===== src/rtl/alu_pipe.sv =====
// Pipelined ALU with valid/ready handshake; single-cycle arithmetic/logic ops
// and multi-cycle bit-serial shifts, one bit position per clock.
module alu_pipe #(
  parameter int unsigned SIZEDATA = 8,
  parameter int unsigned SIZEOP   = 6
) (
  input  logic                i_clk,
  input  logic                i_reset,
  input  logic                i_valid,
  output logic                o_ready,
  input  logic [SIZEDATA-1:0] i_datoa,
  input  logic [SIZEDATA-1:0] i_datob,
  input  logic [SIZEOP-1:0]   i_opcode,
  output logic                o_valid,
  input  logic                i_ready,
  output logic [SIZEDATA-1:0] o_result,
  output logic                o_zero,
  output logic                o_negative,
  output logic                o_carry,
  output logic                o_overflow,
  output logic                o_error
);

  localparam int unsigned MSB = SIZEDATA - 1;
  localparam int unsigned CW  = $clog2(SIZEDATA + 1);

  localparam logic [SIZEOP-1:0] OP_ADD = SIZEOP'(6'b100000);
  localparam logic [SIZEOP-1:0] OP_SUB = SIZEOP'(6'b100010);
  localparam logic [SIZEOP-1:0] OP_AND = SIZEOP'(6'b100100);
  localparam logic [SIZEOP-1:0] OP_OR  = SIZEOP'(6'b100101);
  localparam logic [SIZEOP-1:0] OP_XOR = SIZEOP'(6'b100110);
  localparam logic [SIZEOP-1:0] OP_NOR = SIZEOP'(6'b100111);
  localparam logic [SIZEOP-1:0] OP_SRL = SIZEOP'(6'b000010);
  localparam logic [SIZEOP-1:0] OP_SRA = SIZEOP'(6'b000011);
  localparam logic [SIZEOP-1:0] OP_SLL = SIZEOP'(6'b000000);

  localparam logic [SIZEDATA-1:0] DMAX = SIZEDATA'(SIZEDATA);

  typedef enum logic [1:0] {IDLE = 2'd0, SHIFT = 2'd1, OUT = 2'd2} state_t;
  typedef enum logic [1:0] {SH_SLL = 2'b00, SH_SRL = 2'b10, SH_SRA = 2'b11} shkind_t;

  state_t              state, state_n;
  shkind_t             kind, kind_n;
  logic [SIZEDATA-1:0] result, result_n, sh, sh_n, step;
  logic [CW-1:0]       cnt, cnt_n, cnt_cap;
  logic                zero, zero_n, negative, negative_n;
  logic                carry, carry_n, overflow, overflow_n, error, error_n;
  logic                accept;
  logic [SIZEDATA:0]   sum, diff;
  logic                ld, ld_c, ld_v, ld_e;
  logic [SIZEDATA-1:0] ld_val;

  assign o_ready    = (state == IDLE) || ((state == OUT) && i_ready);
  assign o_valid    = (state == OUT);
  assign o_result   = result;
  assign o_zero     = zero;
  assign o_negative = negative;
  assign o_carry    = carry;
  assign o_overflow = overflow;
  assign o_error    = error;

  assign accept  = i_valid && o_ready;
  assign sum     = {1'b0, i_datoa} + {1'b0, i_datob};
  assign diff    = {1'b0, i_datoa} - {1'b0, i_datob};
  assign cnt_cap = (i_datob >= DMAX) ? CW'(SIZEDATA) : i_datob[CW-1:0];

  // One-bit shift step for the serial shifter
  always_comb begin
    step = {1'b0, sh[MSB:1]};
    case (kind)
      SH_SLL:  step = {sh[MSB-1:0], 1'b0};
      SH_SRA:  step = {sh[MSB], sh[MSB:1]};
      default: step = {1'b0, sh[MSB:1]};
    endcase
  end

  // Next-state, datapath and flag computation
  always_comb begin
    state_n    = state;
    kind_n     = kind;
    sh_n       = sh;
    cnt_n      = cnt;
    result_n   = result;
    zero_n     = zero;
    negative_n = negative;
    carry_n    = carry;
    overflow_n = overflow;
    error_n    = error;
    ld         = 1'b0;
    ld_val     = '0;
    ld_c       = 1'b0;
    ld_v       = 1'b0;
    ld_e       = 1'b0;

    case (state)
      IDLE, OUT: begin
        if (accept) begin
          state_n = OUT;
          ld      = 1'b1;
          case (i_opcode)
            OP_ADD: begin
              ld_val = sum[MSB:0];
              ld_c   = sum[SIZEDATA];
              ld_v   = (i_datoa[MSB] == i_datob[MSB]) && (sum[MSB] != i_datoa[MSB]);
            end
            OP_SUB: begin
              ld_val = diff[MSB:0];
              ld_c   = diff[SIZEDATA];
              ld_v   = (i_datoa[MSB] != i_datob[MSB]) && (diff[MSB] != i_datoa[MSB]);
            end
            OP_AND: ld_val = i_datoa & i_datob;
            OP_OR:  ld_val = i_datoa | i_datob;
            OP_XOR: ld_val = i_datoa ^ i_datob;
            OP_NOR: ld_val = ~(i_datoa | i_datob);
            OP_SRL, OP_SRA, OP_SLL: begin
              ld_val = i_datoa;
              if (cnt_cap != '0) begin
                ld      = 1'b0;
                state_n = SHIFT;
                sh_n    = i_datoa;
                cnt_n   = cnt_cap;
                kind_n  = shkind_t'(i_opcode[1:0]);
              end
            end
            default: begin
              ld_val = '0;
              ld_e   = 1'b1;
            end
          endcase
        end else if (state == OUT && i_ready) begin
          state_n = IDLE;
        end
      end
      SHIFT: begin
        sh_n  = step;
        cnt_n = cnt - CW'(1);
        if (cnt == CW'(1)) begin
          state_n = OUT;
          ld      = 1'b1;
          ld_val  = step;
        end
      end
      default: state_n = IDLE;
    endcase

    if (ld) begin
      result_n   = ld_val;
      zero_n     = (ld_val == '0);
      negative_n = ld_val[MSB];
      carry_n    = ld_c;
      overflow_n = ld_v;
      error_n    = ld_e;
    end
  end

  always_ff @(posedge i_clk) begin
    if (i_reset) begin
      state    <= IDLE;
      kind     <= SH_SLL;
      sh       <= '0;
      cnt      <= '0;
      result   <= '0;
      zero     <= 1'b0;
      negative <= 1'b0;
      carry    <= 1'b0;
      overflow <= 1'b0;
      error    <= 1'b0;
    end else begin
      state    <= state_n;
      kind     <= kind_n;
      sh       <= sh_n;
      cnt      <= cnt_n;
      result   <= result_n;
      zero     <= zero_n;
      negative <= negative_n;
      carry    <= carry_n;
      overflow <= overflow_n;
      error    <= error_n;
    end
  end

endmodule


===== config.mk =====
export PLATFORM = asap7
export DESIGN_NAME = alu_pipe
export DESIGN_NICKNAME = d
export VERILOG_FILES = /design/src/rtl/alu_pipe.sv
export SDC_FILE = /design/constraint.sdc
export NUM_CORES = 1
export LEC_CHECK = 0
export BUFFER_PORTS_ARGS = -buffer_cell BUFx2_ASAP7_75t_R
export CAP_MARGIN = 10
export CORE_ASPECT_RATIO = 2
export CORE_MARGIN = 1
export CORE_UTILIZATION = 60
export CORNER = TC
export CTS_CLUSTER_DIAMETER = 8
export DETAILED_ROUTE_END_ITERATION = 16
export GPL_ROUTABILITY_DRIVEN = 1
export PLACE_DENSITY_LB_ADDON = 0.1
export SYNTH_ARGS = -nofsm -noshare
export SYNTH_HDL_FRONTEND = slang
export SYNTH_SLANG_ARGS = --single-unit

===== constraint.sdc =====
# times in ps, capacitances in fF
create_clock -name i_clk -period 495 [get_ports i_clk]
set_clock_uncertainty 15 [all_clocks]
set_input_delay 74.25 -clock i_clk [delete_from_list [all_inputs] [get_ports i_clk]]
set_output_delay 74.25 -clock i_clk [all_outputs]
set_load 5 [all_outputs]

==> run_results.csv, run 1 <==
group,metric,value,unit
setup_path,worstReg2RegStart,"cnt[0]$_SDFFE_PP0P_",
grt,global_route.usage.total,11.3,%
clock_network,cts.root.buffer_cell,"BUFx4_ASAP7_75t_R",
logic_synthesis,synth_async_sr_flop_share,0,%
grt,grt_start_max_net_pins,22,
logic_synthesis,postSynthCellCount,367,
sta,fin_crit_sh,80.0,%
sta,final-max-slew-violation-count,0,
clock_network,cts_max_path_buffers,2,
final_layout,seqCellArea,8.16,sq um
logic_synthesis,synth_warnings,1,
final_layout,diodes,0,
setup_path,rrSetupSlack,122,ps
hold_path,hold_class,"input port to flop",
logic_synthesis,ys_dominant_reg_cell,"DFFHQNx1_ASAP7_75t_R",
logic_synthesis,synth_top_cell_by_area,"DFFHQNx1_ASAP7_75t_R",
sta,final_setup_violating_endpoints,0,
logic_synthesis,synth.most_common_cell,"INVx1_ASAP7_75t_R",
final_layout,layout.cell_area.non_filler,47.4,sq um
run,drv.max_cap_violation_count,0,
outcome,run_status,"finished clean",
logic_synthesis,synth.yosys.seq_area_share,18.8,%
clock_network,cts.sinks,28,
clock_network,cts_max_level,1,
clock_network,cts_tree,"done",
logic_synthesis,number_of_nets_produced_by_synthesis,396,
setup_path,crit_buf_inv,3,
logic_synthesis,syn-cell-area,43.5,sq um
setup_path,crit_required,522,ps
power_and_ir_drop,power_per_cell_area,3810,mW/mm^2
routing,route.antenna.remaining_nets,0,
setup_path,arrival,423,ps
setup_path,startpoint_type_of_the_worst_setup_path,"input port",
sta,rsz0062_at_grt,"no",
floorplan,dieWidth,8.02,microns
placement,gpl.final_weighted_congestion,0.574,
final_layout,area_delta_synth_final,8.95,%
routing,drc,0,
setup_path,rr_endpoint,"o_zero$_SDFFE_PP0P_",
routing,finalWirelength,1.03,mm
logic_synthesis,synth.top_cell.area_share,18.8,%
floorplan,floorplan.die_area,113,sq um
placement,cell_area_after_placement,47.0,sq um
logic_synthesis,ffs_latches_synth,28,
sta,final.setup.tns,0,ps
routing,wire_per_inst,2.18,microns
setup_path,cp_slowest_cell,"AO221x1_ASAP7_75t_R",
floorplan,start_util,61.1,%
routing,drt_pre_antenna_iters,4,
setup_path,crit_path_max_fanout,6,
setup_path,critical-path-max-stage-delay,39,ps
sta,slew_headroom,64.5,%
logic_synthesis,synth_area_leaders,"DFFHQNx1_ASAP7_75t_R, AOI211x1_ASAP7_75t_R, OA211x2_ASAP7_75t_R",
hold_path,min_delay_worst_endpoint,"state[1]$_SDFFE_PP0P_",
final_layout,multiInputGateArea,31.4,sq um
floorplan,die_h,14.0,microns
setup_path,worst_r2r_path_depth,8,
grt,first_pass_grt_wire_length,1.62,mm
clock_network,clk_pin_slew_worst_paths,30,ps
setup_path,setup.worst_path.class,"input port to flop",
sta,timing.final.hold_violations,0,
placement,dp.final_hpwl,848,microns
routing,number_of_vias_in_the_routed_layout,3505,
logic_synthesis,synthesized_area_per_cell,0.119,sq um
sta,fmax,2.53,GHz
sta,period_needed,396,ps
clock_network,numCtsBuffers,3,
grt,vias_in_the_first_global_route,3328,
logic_synthesis,yosys.cell_types.count,40,
final_layout,nets,416,
sta,tightestPinTransition,114,ps
routing,viasPerCell,7.39,
routing,drt_first_iter_violations,83,
setup_path,critical_path.top_delay_family,"simple AND/OR/NAND/NOR gates",
power_and_ir_drop,worst_ir_drop_vdd,1.15,mV
placement,port_buffers,40,
final_layout,share_of_layout_cells_above_drive_strength_1,38.3,%
hold_path,holdCritStartpoint,"i_ready",
clock_network,cts_post_setup_buffers_inserted,0,
setup_path,crit_path_cell_trace,"BUFx2 -> AND2x2 -> FAx1 -> INVx1 -> FAx1 -> INVx1 -> AO21x1 -> AO221x1 -> AND2x2 -> OR3x1 -> OA211x2 -> OR3x1 -> AOI21x1",
clock_network,cts_hold_repair.buffers,0,
grt,global_route.overflow_total,0,
clock_network,insertion_delay,56,ps
floorplan,boundaryPins,41,
final_layout,n_fill_cell,442,
power_and_ir_drop,total_leakage_power,37.9,nW
logic_synthesis,synth.cells.most_frequent,"INVx1_ASAP7_75t_R, DFFHQNx1_ASAP7_75t_R, AO21x1_ASAP7_75t_R, NAND2x1_ASAP7_75t_R, BUFx2_ASAP7_75t_R",
floorplan,floorplan.core_area,71.2,sq um
hold_path,worstHoldPathCells,3,
floorplan,std_cell_rows,44,
setup_path,end_kind,"flop",
clock_network,post_cts_resized,0,
## cell type report
cell class,instances,share of cell area (%)
flip-flops and latches,28,17.2
inverters,38,3.51
multi-input cells,272,66.2
repair buffers,44,6.89
well taps,88,5.41
clock inverters,1,0.154
clock buffers,3,0.646
## cell families after synthesis
group                    after synthesis  share of synthesized area, %
AO/OA/AOI/OAI                        131                          38.5
XOR/XNOR                              12                          4.42
adder cells (fa/ha/maj)               15                          5.03
buffers and inverters                 67                          9.15
flip-flops                            28                          18.8
AND/OR/NAND/NOR                      114                          24.1
## through the flow
stage	utilization, %	setup WS, ps	cells	total power, mW	hold slack, ps
2_1_floorplan	-	62.0	367	0.138	41.3
3_5_place_dp	66.1	41.1	470	0.150	43.6
6_report	66.6	99.1	474	0.181	25.8
5_1_grt	66.6	92.9	474	0.185	26.4
3_3_place_gp	66.1	46.5	470	0.150	43.1
4_1_cts	66.6	102	474	0.180	25.7
## layout by cell type, fill, tap and decap left out, drive strengths merged, types with 6 or more instances in the layout
master,n
INV,39
AOI211,18
OA211,24
MAJ,12
AOI21,10
AO22,6
AND3,19
OR3,9
OR2,9
NOR2,15
DFFHQN,28
XNOR2,7
AND2,16
AO21,27
BUF,47
NAND2,28
OA21,13
## report_power, final
part           internal [mW]  total [mW]  switching, mW
logic                 0.0331      0.0749         0.0418
clock network         0.0120      0.0329         0.0209
registers             0.0707      0.0729        0.00223
total                  0.116       0.181         0.0649
## state kept, by name, summed over array words and instances (netlist names)
signal,count
cnt,4
kind,2
o_carry,1
o_error,1
o_overflow,1
o_result,8
o_zero,1
sh,8
state,2
## worst reg2reg max path, stage by stage, from the launching register on
cell and delay (ps):
DFFHQNx1_ASAP7_75t_R 73, INVx1_ASAP7_75t_R 28, AND4x1_ASAP7_75t_R 44, NAND2x1_ASAP7_75t_R 46, NAND2x2_ASAP7_75t_R 32, OA221x2_ASAP7_75t_R 29
AND3x1_ASAP7_75t_R 25, AND5x1_ASAP7_75t_R 41, AO33x2_ASAP7_75t_R 30
## metal layers
layer	vias to the layer above	GRT usage [%]	routed length, microns
M4	33	0.756	64
M3	196	28.7	615
M5	0	4.17	43
M6	0	0	0
M1	1372	-	-
M7	-	0	0
M2	1904	19.9	309
## how the worst max path moves through the flow
stage                     slack, ps  cells past startpoint        from                 endpoint
final                            99                     13  i_datoa[0]  o_overflow$_SDFFE_PP0P_
after global placement           47                     13  i_datoa[0]  o_overflow$_SDFFE_PP0P_
after global routing             93                     13  i_datoa[0]  o_overflow$_SDFFE_PP0P_
after CTS                       102                     13  i_datoa[0]  o_overflow$_SDFFE_PP0P_
after floorplan                  62                     13  i_datoa[0]  o_overflow$_SDFFE_PP0P_
after detailed placement         41                     13  i_datoa[0]  o_overflow$_SDFFE_PP0P_
No activity file was read; power rests on OpenSTA's default activity.
==> inputs of run 2 (changes only) <==
--- a/config.mk
+++ b/config.mk
@@ -9,7 +9,7 @@
 export CAP_MARGIN = 10
 export CORE_ASPECT_RATIO = 2
 export CORE_MARGIN = 1
-export CORE_UTILIZATION = 60
+export CORE_UTILIZATION = 54
 export CORNER = TC
 export CTS_CLUSTER_DIAMETER = 8
 export DETAILED_ROUTE_END_ITERATION = 16
==> constraint.sdc (replaced) <==
# times in ps, capacitances in fF
create_clock -name i_clk -period 330 [get_ports i_clk]
set_clock_uncertainty 15 [all_clocks]
set_input_delay 49.5 -clock i_clk [delete_from_list [all_inputs] [get_ports i_clk]]
set_output_delay 49.5 -clock i_clk [all_outputs]
set_load 5 [all_outputs]
==> run 2 against run 1 <==
Net effect:
- the run now ends with setup timing unresolved
- count of clock-buffer cells in the layout unchanged
- global-route usage up 0.45 points
- cell count up 18%
- utilization up 4.1 points
- power up 63%
- wire length up 8.8%
- non-clock buffer count up 82
- largest cell class unchanged
- largest power group unchanged
- highest routed layer unchanged
==> run_results.csv, run 2 (synthesis results as in run 1) <==
group,metric,value,unit
outcome,run_status,"finished, violations left",
outcome,failing_checks,"setup timing",
clock_network,insertion_delay,56,ps
floorplan,std_cell_rows,46,
clock_network,cts.root.buffer_cell,"BUFx4_ASAP7_75t_R",
setup_path,setup.worst_path.class,"input port to flop",
final_layout,final_cell_mix,"BUFx3_ASAP7_75t_R, BUFx2_ASAP7_75t_R, INVx1_ASAP7_75t_R",
setup_path,crit_required,358,ps
routing,wire_per_inst,2.01,microns
grt,global_route.usage.total,11.7,%
routing,number_of_vias_in_the_routed_layout,3894,
routing,viasPerCell,6.95,
sta,fin_crit_sh,105,%
grt,global_route.overflow_total,0,
final_layout,seqCellArea,8.16,sq um
final_layout,share_of_layout_cells_above_drive_strength_1,49.4,%
floorplan,floorplan.die_area,123,sq um
floorplan,dieWidth,8.35,microns
grt,first_pass_grt_wire_length,1.78,mm
sta,fin_ws,-15.3,ps
power_and_ir_drop,worst_ir_drop_vdd,2.08,mV
final_layout,n_fill_cell,480,
floorplan,start_util,55.5,%
placement,gpl.final_weighted_congestion,0.598,
setup_path,critical-path-max-stage-delay,39,ps
floorplan,boundaryPins,41,
clock_network,cts_tree,"done",
placement,number_of_placed_instances_taps_included,556,
setup_path,crit_path_cell_trace,"BUFx12f -> AND2x4 -> FAx1 -> INVx1 -> FAx1 -> INVx1 -> AO21x1 -> AO221x1 -> AND2x2 -> OR3x1 -> OA211x2 -> OR3x1 -> AOI21x1",
hold_path,hold_class,"input port to flop",
routing,drt_first_iter_violations,26,
grt,grt_start_max_net_pins,21,
sta,slew_headroom,74.8,%
final_layout,multiInputGateArea,31.5,sq um
setup_path,end_kind,"flop",
final_layout,diodes,0,
final_layout,layout.cells.most_common,"BUFx3_ASAP7_75t_R",
routing,drc,0,
sta,final_setup_violating_endpoints,3,
setup_path,cp_slowest_cell,"AO221x1_ASAP7_75t_R",
placement,dp.final_hpwl,969,microns
final_layout,area_delta_synth_final,27.5,%
clock_network,numCtsBuffers,3,
clock_network,cts_max_path_buffers,2,
sta,timing.final.hold_violations,0,
setup_path,startpoint_type_of_the_worst_setup_path,"input port",
sta,final.setup.tns,-29.4,ps
power_and_ir_drop,total_leakage_power,50.2,nW
clock_network,clk_pin_slew_worst_paths,30,ps
setup_path,critical_path.top_delay_family,"compound AO/OA/AOI/OAI gates",
setup_path,crit_start,"i_datob[0]",
setup_path,worstReg2RegStart,"state[1]$_SDFFE_PP0P_",
sta,final-max-slew-violation-count,0,
clock_network,cts.sinks,28,
setup_path,arrival,373,ps
floorplan,floorplan.core_area,78.5,sq um
floorplan,die_h,14.7,microns
sta,fmax,2.90,GHz
final_layout,nets,498,
setup_path,crit_path_max_fanout,3,
sta,tightestPinTransition,80.8,ps
clock_network,cts_hold_repair.buffers,0,
routing,finalWirelength,1.12,mm
hold_path,worstHoldPathCells,3,
final_layout,finish.cell_count_without_fillers,560,
routing,route.antenna.remaining_nets,0,
setup_path,worst_r2r_path_depth,8,
routing,drt_pre_antenna_iters,4,
setup_path,cp.depth,13,
placement,port_buffers,40,
power_and_ir_drop,power_per_cell_area,5300,mW/mm^2
hold_path,holdCritStartpoint,"i_ready",
sta,rsz0062_at_grt,"yes",
setup_path,crit_buf_inv,3,
grt,vias_in_the_first_global_route,3753,
clock_network,cts_max_level,1,
run,drv.max_cap_violation_count,0,
sta,period_needed,345,ps
-- run 2: worst paths after layout --
path	to	slack, ps
setup / recovery	o_overflow$_SDFFE_PP0P_	-15
hold / removal	state[1]$_SDFFE_PP0P_	2
setup reg to reg	o_zero$_SDFFE_PP0P_	-3
hold reg to reg	o_result[2]$_SDFFE_PP0P_	43
-- run 2: area by class of cell --
class / count / area share, %
multi-input combinational: 272 / 56.8
timing repair buffer: 126 / 19.9
sequential: 28 / 14.7
tap: 92 / 4.84
inverter: 38 / 3.07
clock buffer: 3 / 0.552
clock inverter: 1 / 0.131
-- run 2: worst min-delay path, stage by stage --
cell                 delay [ps]
BUFx2_ASAP7_75t_R            14
OR3x1_ASAP7_75t_R            17
AOI21x1_ASAP7_75t_R           9
-- run 2: per-stage QoR --
| stage | setup WS [ps] | hold slack (ps) | power, mW | util [%] | cell area (sq um) |
|---|---|---|---|---|---|
| after global routing | -21.6 | 2.25 | 0.303 | 70.7 | 55.5 |
| after global placement | -80.2 | 43.7 | 0.246 | 69.8 | 54.8 |
| after floorplan | -67.5 | 41.3 | 0.210 | - | 44.4 |
| after detailed placement | -81.3 | 42.9 | 0.247 | 69.8 | 54.8 |
| final | -15.3 | 2.28 | 0.294 | 70.7 | 55.5 |
| after CTS | -12.2 | 1.31 | 0.294 | 70.7 | 55.4 |
-- run 2: metal layers --
layer	vias to the layer above	wire [microns]	global-route usage (%)
M1	1536	-	-
M2	2101	317	19.2
M3	212	676	29.9
M4	45	67	1.31
M5	0	62	5.08
M6	0	0	0
M7	-	0	0
-- run 2: repair_timing --
item                                    4_1_cts  5_1_grt
setup buffers                                 0        0
endpoints found under the setup margin        5        5
gates resized for setup                       8        1
pin swaps                                    11       15
-- run 2: power breakdown --
| part | internal (mW) | leakage [nW] | switching [mW] |
|---|---|---|---|
| registers | 0.106 | 6.22 | 0.00311 |
| logic | 0.0680 | 43.6 | 0.0676 |
| clock network | 0.0180 | 0.435 | 0.0316 |
| total | 0.192 | 50.2 | 0.102 |
==> inputs of run 3 (changes only) <==
--- a/config.mk
+++ b/config.mk
@@ -15,6 +15,7 @@
 export DETAILED_ROUTE_END_ITERATION = 16
 export GPL_ROUTABILITY_DRIVEN = 1
 export PLACE_DENSITY_LB_ADDON = 0.1
+export RECOVER_POWER = 100
 export SYNTH_ARGS = -nofsm -noshare
 export SYNTH_HDL_FRONTEND = slang
 export SYNTH_SLANG_ARGS = --single-unit
==> run 3 against run 2 <==
Net effect:
- the run still ends with setup timing unresolved
- hold slack lost 0.16 ps
- power shrank 0.15%
- utilization shrank 0.20 points
- critical path depth is the same
- design area shrank 0.29%
- wire length grew 0.36%
- sequential power is essentially flat
- critical endpoint unchanged
- largest cell class unchanged
==> run_results.csv, run 3 (synthesis results as in run 1) <==
group,metric,value,unit
outcome,run_status,"finished, violations left",
outcome,failing_checks,"setup timing",
sta,fin_crit_sh,104,%
final_layout,n_fill_cell,483,
setup_path,setup.worst_path.class,"input port to flop",
routing,drt_pre_antenna_iters,4,
sta,period_needed,345,ps
floorplan,std_cell_rows,46,
final_layout,nets,498,
floorplan,dieWidth,8.35,microns
setup_path,arrival,373,ps
floorplan,boundaryPins,41,
floorplan,start_util,55.5,%
final_layout,multiInputGateArea,31.5,sq um
routing,drc,0,
sta,final.setup.tns,-57.7,ps
grt,vias_in_the_first_global_route,3753,
power_and_ir_drop,power_per_cell_area,5310,mW/mm^2
final_layout,layout.cell_area.non_filler,55.3,sq um
clock_network,insertion_delay,56,ps
sta,timing.final.hold_violations,0,
placement,detailedPlace.worstSlack,-81.3,ps
clock_network,cts_max_level,1,
clock_network,numCtsBuffers,3,
setup_path,crit_path_max_fanout,3,
sta,fmax,2.90,GHz
setup_path,end_kind,"flop",
routing,drt_first_iter_violations,32,
clock_network,cts_post_setup_buffers_inserted,0,
floorplan,floorplan.core_area,78.5,sq um
grt,global_route.usage.total,11.7,%
sta,tightestPinTransition,80.8,ps
sta,fin_ws,-14.8,ps
placement,cell_area_after_placement,54.8,sq um
routing,wire_per_inst,2.01,microns
final_layout,diodes,0,
routing,route.antenna.remaining_nets,0,
hold_path,hold_class,"input port to flop",
final_layout,final_cell_mix,"BUFx3_ASAP7_75t_R, BUFx2_ASAP7_75t_R, INVx1_ASAP7_75t_R",
sta,final_setup_violating_endpoints,10,
clock_network,cts_max_path_buffers,2,
power_and_ir_drop,total_power,0.294,mW
placement,dp.final_hpwl,969,microns
final_layout,share_of_layout_cells_above_drive_strength_1,49.4,%
setup_path,crit_required,358,ps
routing,wl_m2,315,microns
final_layout,area_delta_synth_final,27.1,%
sta,hold-worst-slack,2.12,ps
power_and_ir_drop,worst_ir_drop_vdd,2.08,mV
sta,rsz0062_at_grt,"yes",
floorplan,floorplan.die_area,123,sq um
final_layout,final_util,70.5,%
placement,number_of_placed_instances_taps_included,556,
grt,first_pass_grt_wire_length,1.78,mm
floorplan,die_h,14.7,microns
clock_network,cts_tree,"done",
sta,final-max-slew-violation-count,0,
placement,port_buffers,40,
grt,global_route.overflow_total,0,
clock_network,cts.sinks,28,
final_layout,layout.cells.most_common,"BUFx3_ASAP7_75t_R",
power_and_ir_drop,total_leakage_power,49.7,nW
final_layout,finish.cell_count_without_fillers,560,
final_layout,seqCellArea,8.16,sq um
clock_network,clk_pin_slew_worst_paths,30,ps
setup_path,startpoint_type_of_the_worst_setup_path,"input port",
routing,m4_length,71,microns
run,drv.max_cap_violation_count,0,
routing,viasPerCell,6.98,
routing,finalWirelength,1.13,mm
routing,m3RoutedLength,674,microns
grt,grt_start_max_net_pins,21,
placement,gpl.final_weighted_congestion,0.598,
sta,slew_headroom,74.8,%
clock_network,cts.root.buffer_cell,"BUFx4_ASAP7_75t_R",
routing,number_of_vias_in_the_routed_layout,3911,
## run 3: cell types whose count changed in the layout (fill, tap and decap cells not counted)
| cell | delta |
|---|---|
| BUFx6f_ASAP7_75t_R | -1 |
| BUFx2_ASAP7_75t_R | +7 |
| BUFx3_ASAP7_75t_R | -6 |
## run 3: what timing repair did
| action | 4_1_cts | 5_1_grt |
|---|---|---|
| endpoints found under the setup margin | 5 | 5 |
| hold buffers | 0 | 0 |
| pin swaps | 11 | 15 |
| resized for setup | 8 | 1 |
## run 3: path summary, 6_finish.rpt
check,from,endpoint,slack [ps],cells past startpoint
setup reg to reg,state[1]$_SDFFE_PP0P_,sh[1]$_SDFFE_PP0P_,-6,7
hold reg to reg,o_result[2]$_SDFFE_PP0P_,o_result[2]$_SDFFE_PP0P_,43,1
setup / recovery,i_datob[0],o_overflow$_SDFFE_PP0P_,-15,13
hold / removal,i_ready,state[1]$_SDFFE_PP0P_,2,3
## run 3: cell type report
cell class | count | area share [%]
timing repair buffer | 126 | 19.7
clock inverter | 1 | 0.132
multi-input combinational | 272 | 56.9
sequential | 28 | 14.8
inverter | 38 | 3.08
clock buffer | 3 | 0.554
tap | 92 | 4.85
## run 3: critical path: stages
cell,delay (ps)
BUFx12f_ASAP7_75t_R,13
AND2x4_ASAP7_75t_R,19
FAx1_ASAP7_75t_R,21
INVx1_ASAP7_75t_R,24
FAx1_ASAP7_75t_R,32
INVx1_ASAP7_75t_R,18
AO21x1_ASAP7_75t_R,27
AO221x1_ASAP7_75t_R,39
AND2x2_ASAP7_75t_R,26
OR3x1_ASAP7_75t_R,27
OA211x2_ASAP7_75t_R,35
OR3x1_ASAP7_75t_R,29
AOI21x1_ASAP7_75t_R,12
## run 3: per-layer routing
layer	track usage, %	share of wire, %	vias to the layer above
M7	0	0	-
M6	0	0	0
M5	5.08	5.9	0
M4	1.31	6.3	48
M3	29.9	60	220
M2	19.2	28	2107
M1	-	-	1536
## run 3: where the power goes
group	leakage, nW	internal (mW)	switching (mW)
Combinational	43.0	0.0675	0.0676
Sequential	6.22	0.106	0.00311
Clock	0.435	0.0180	0.0316
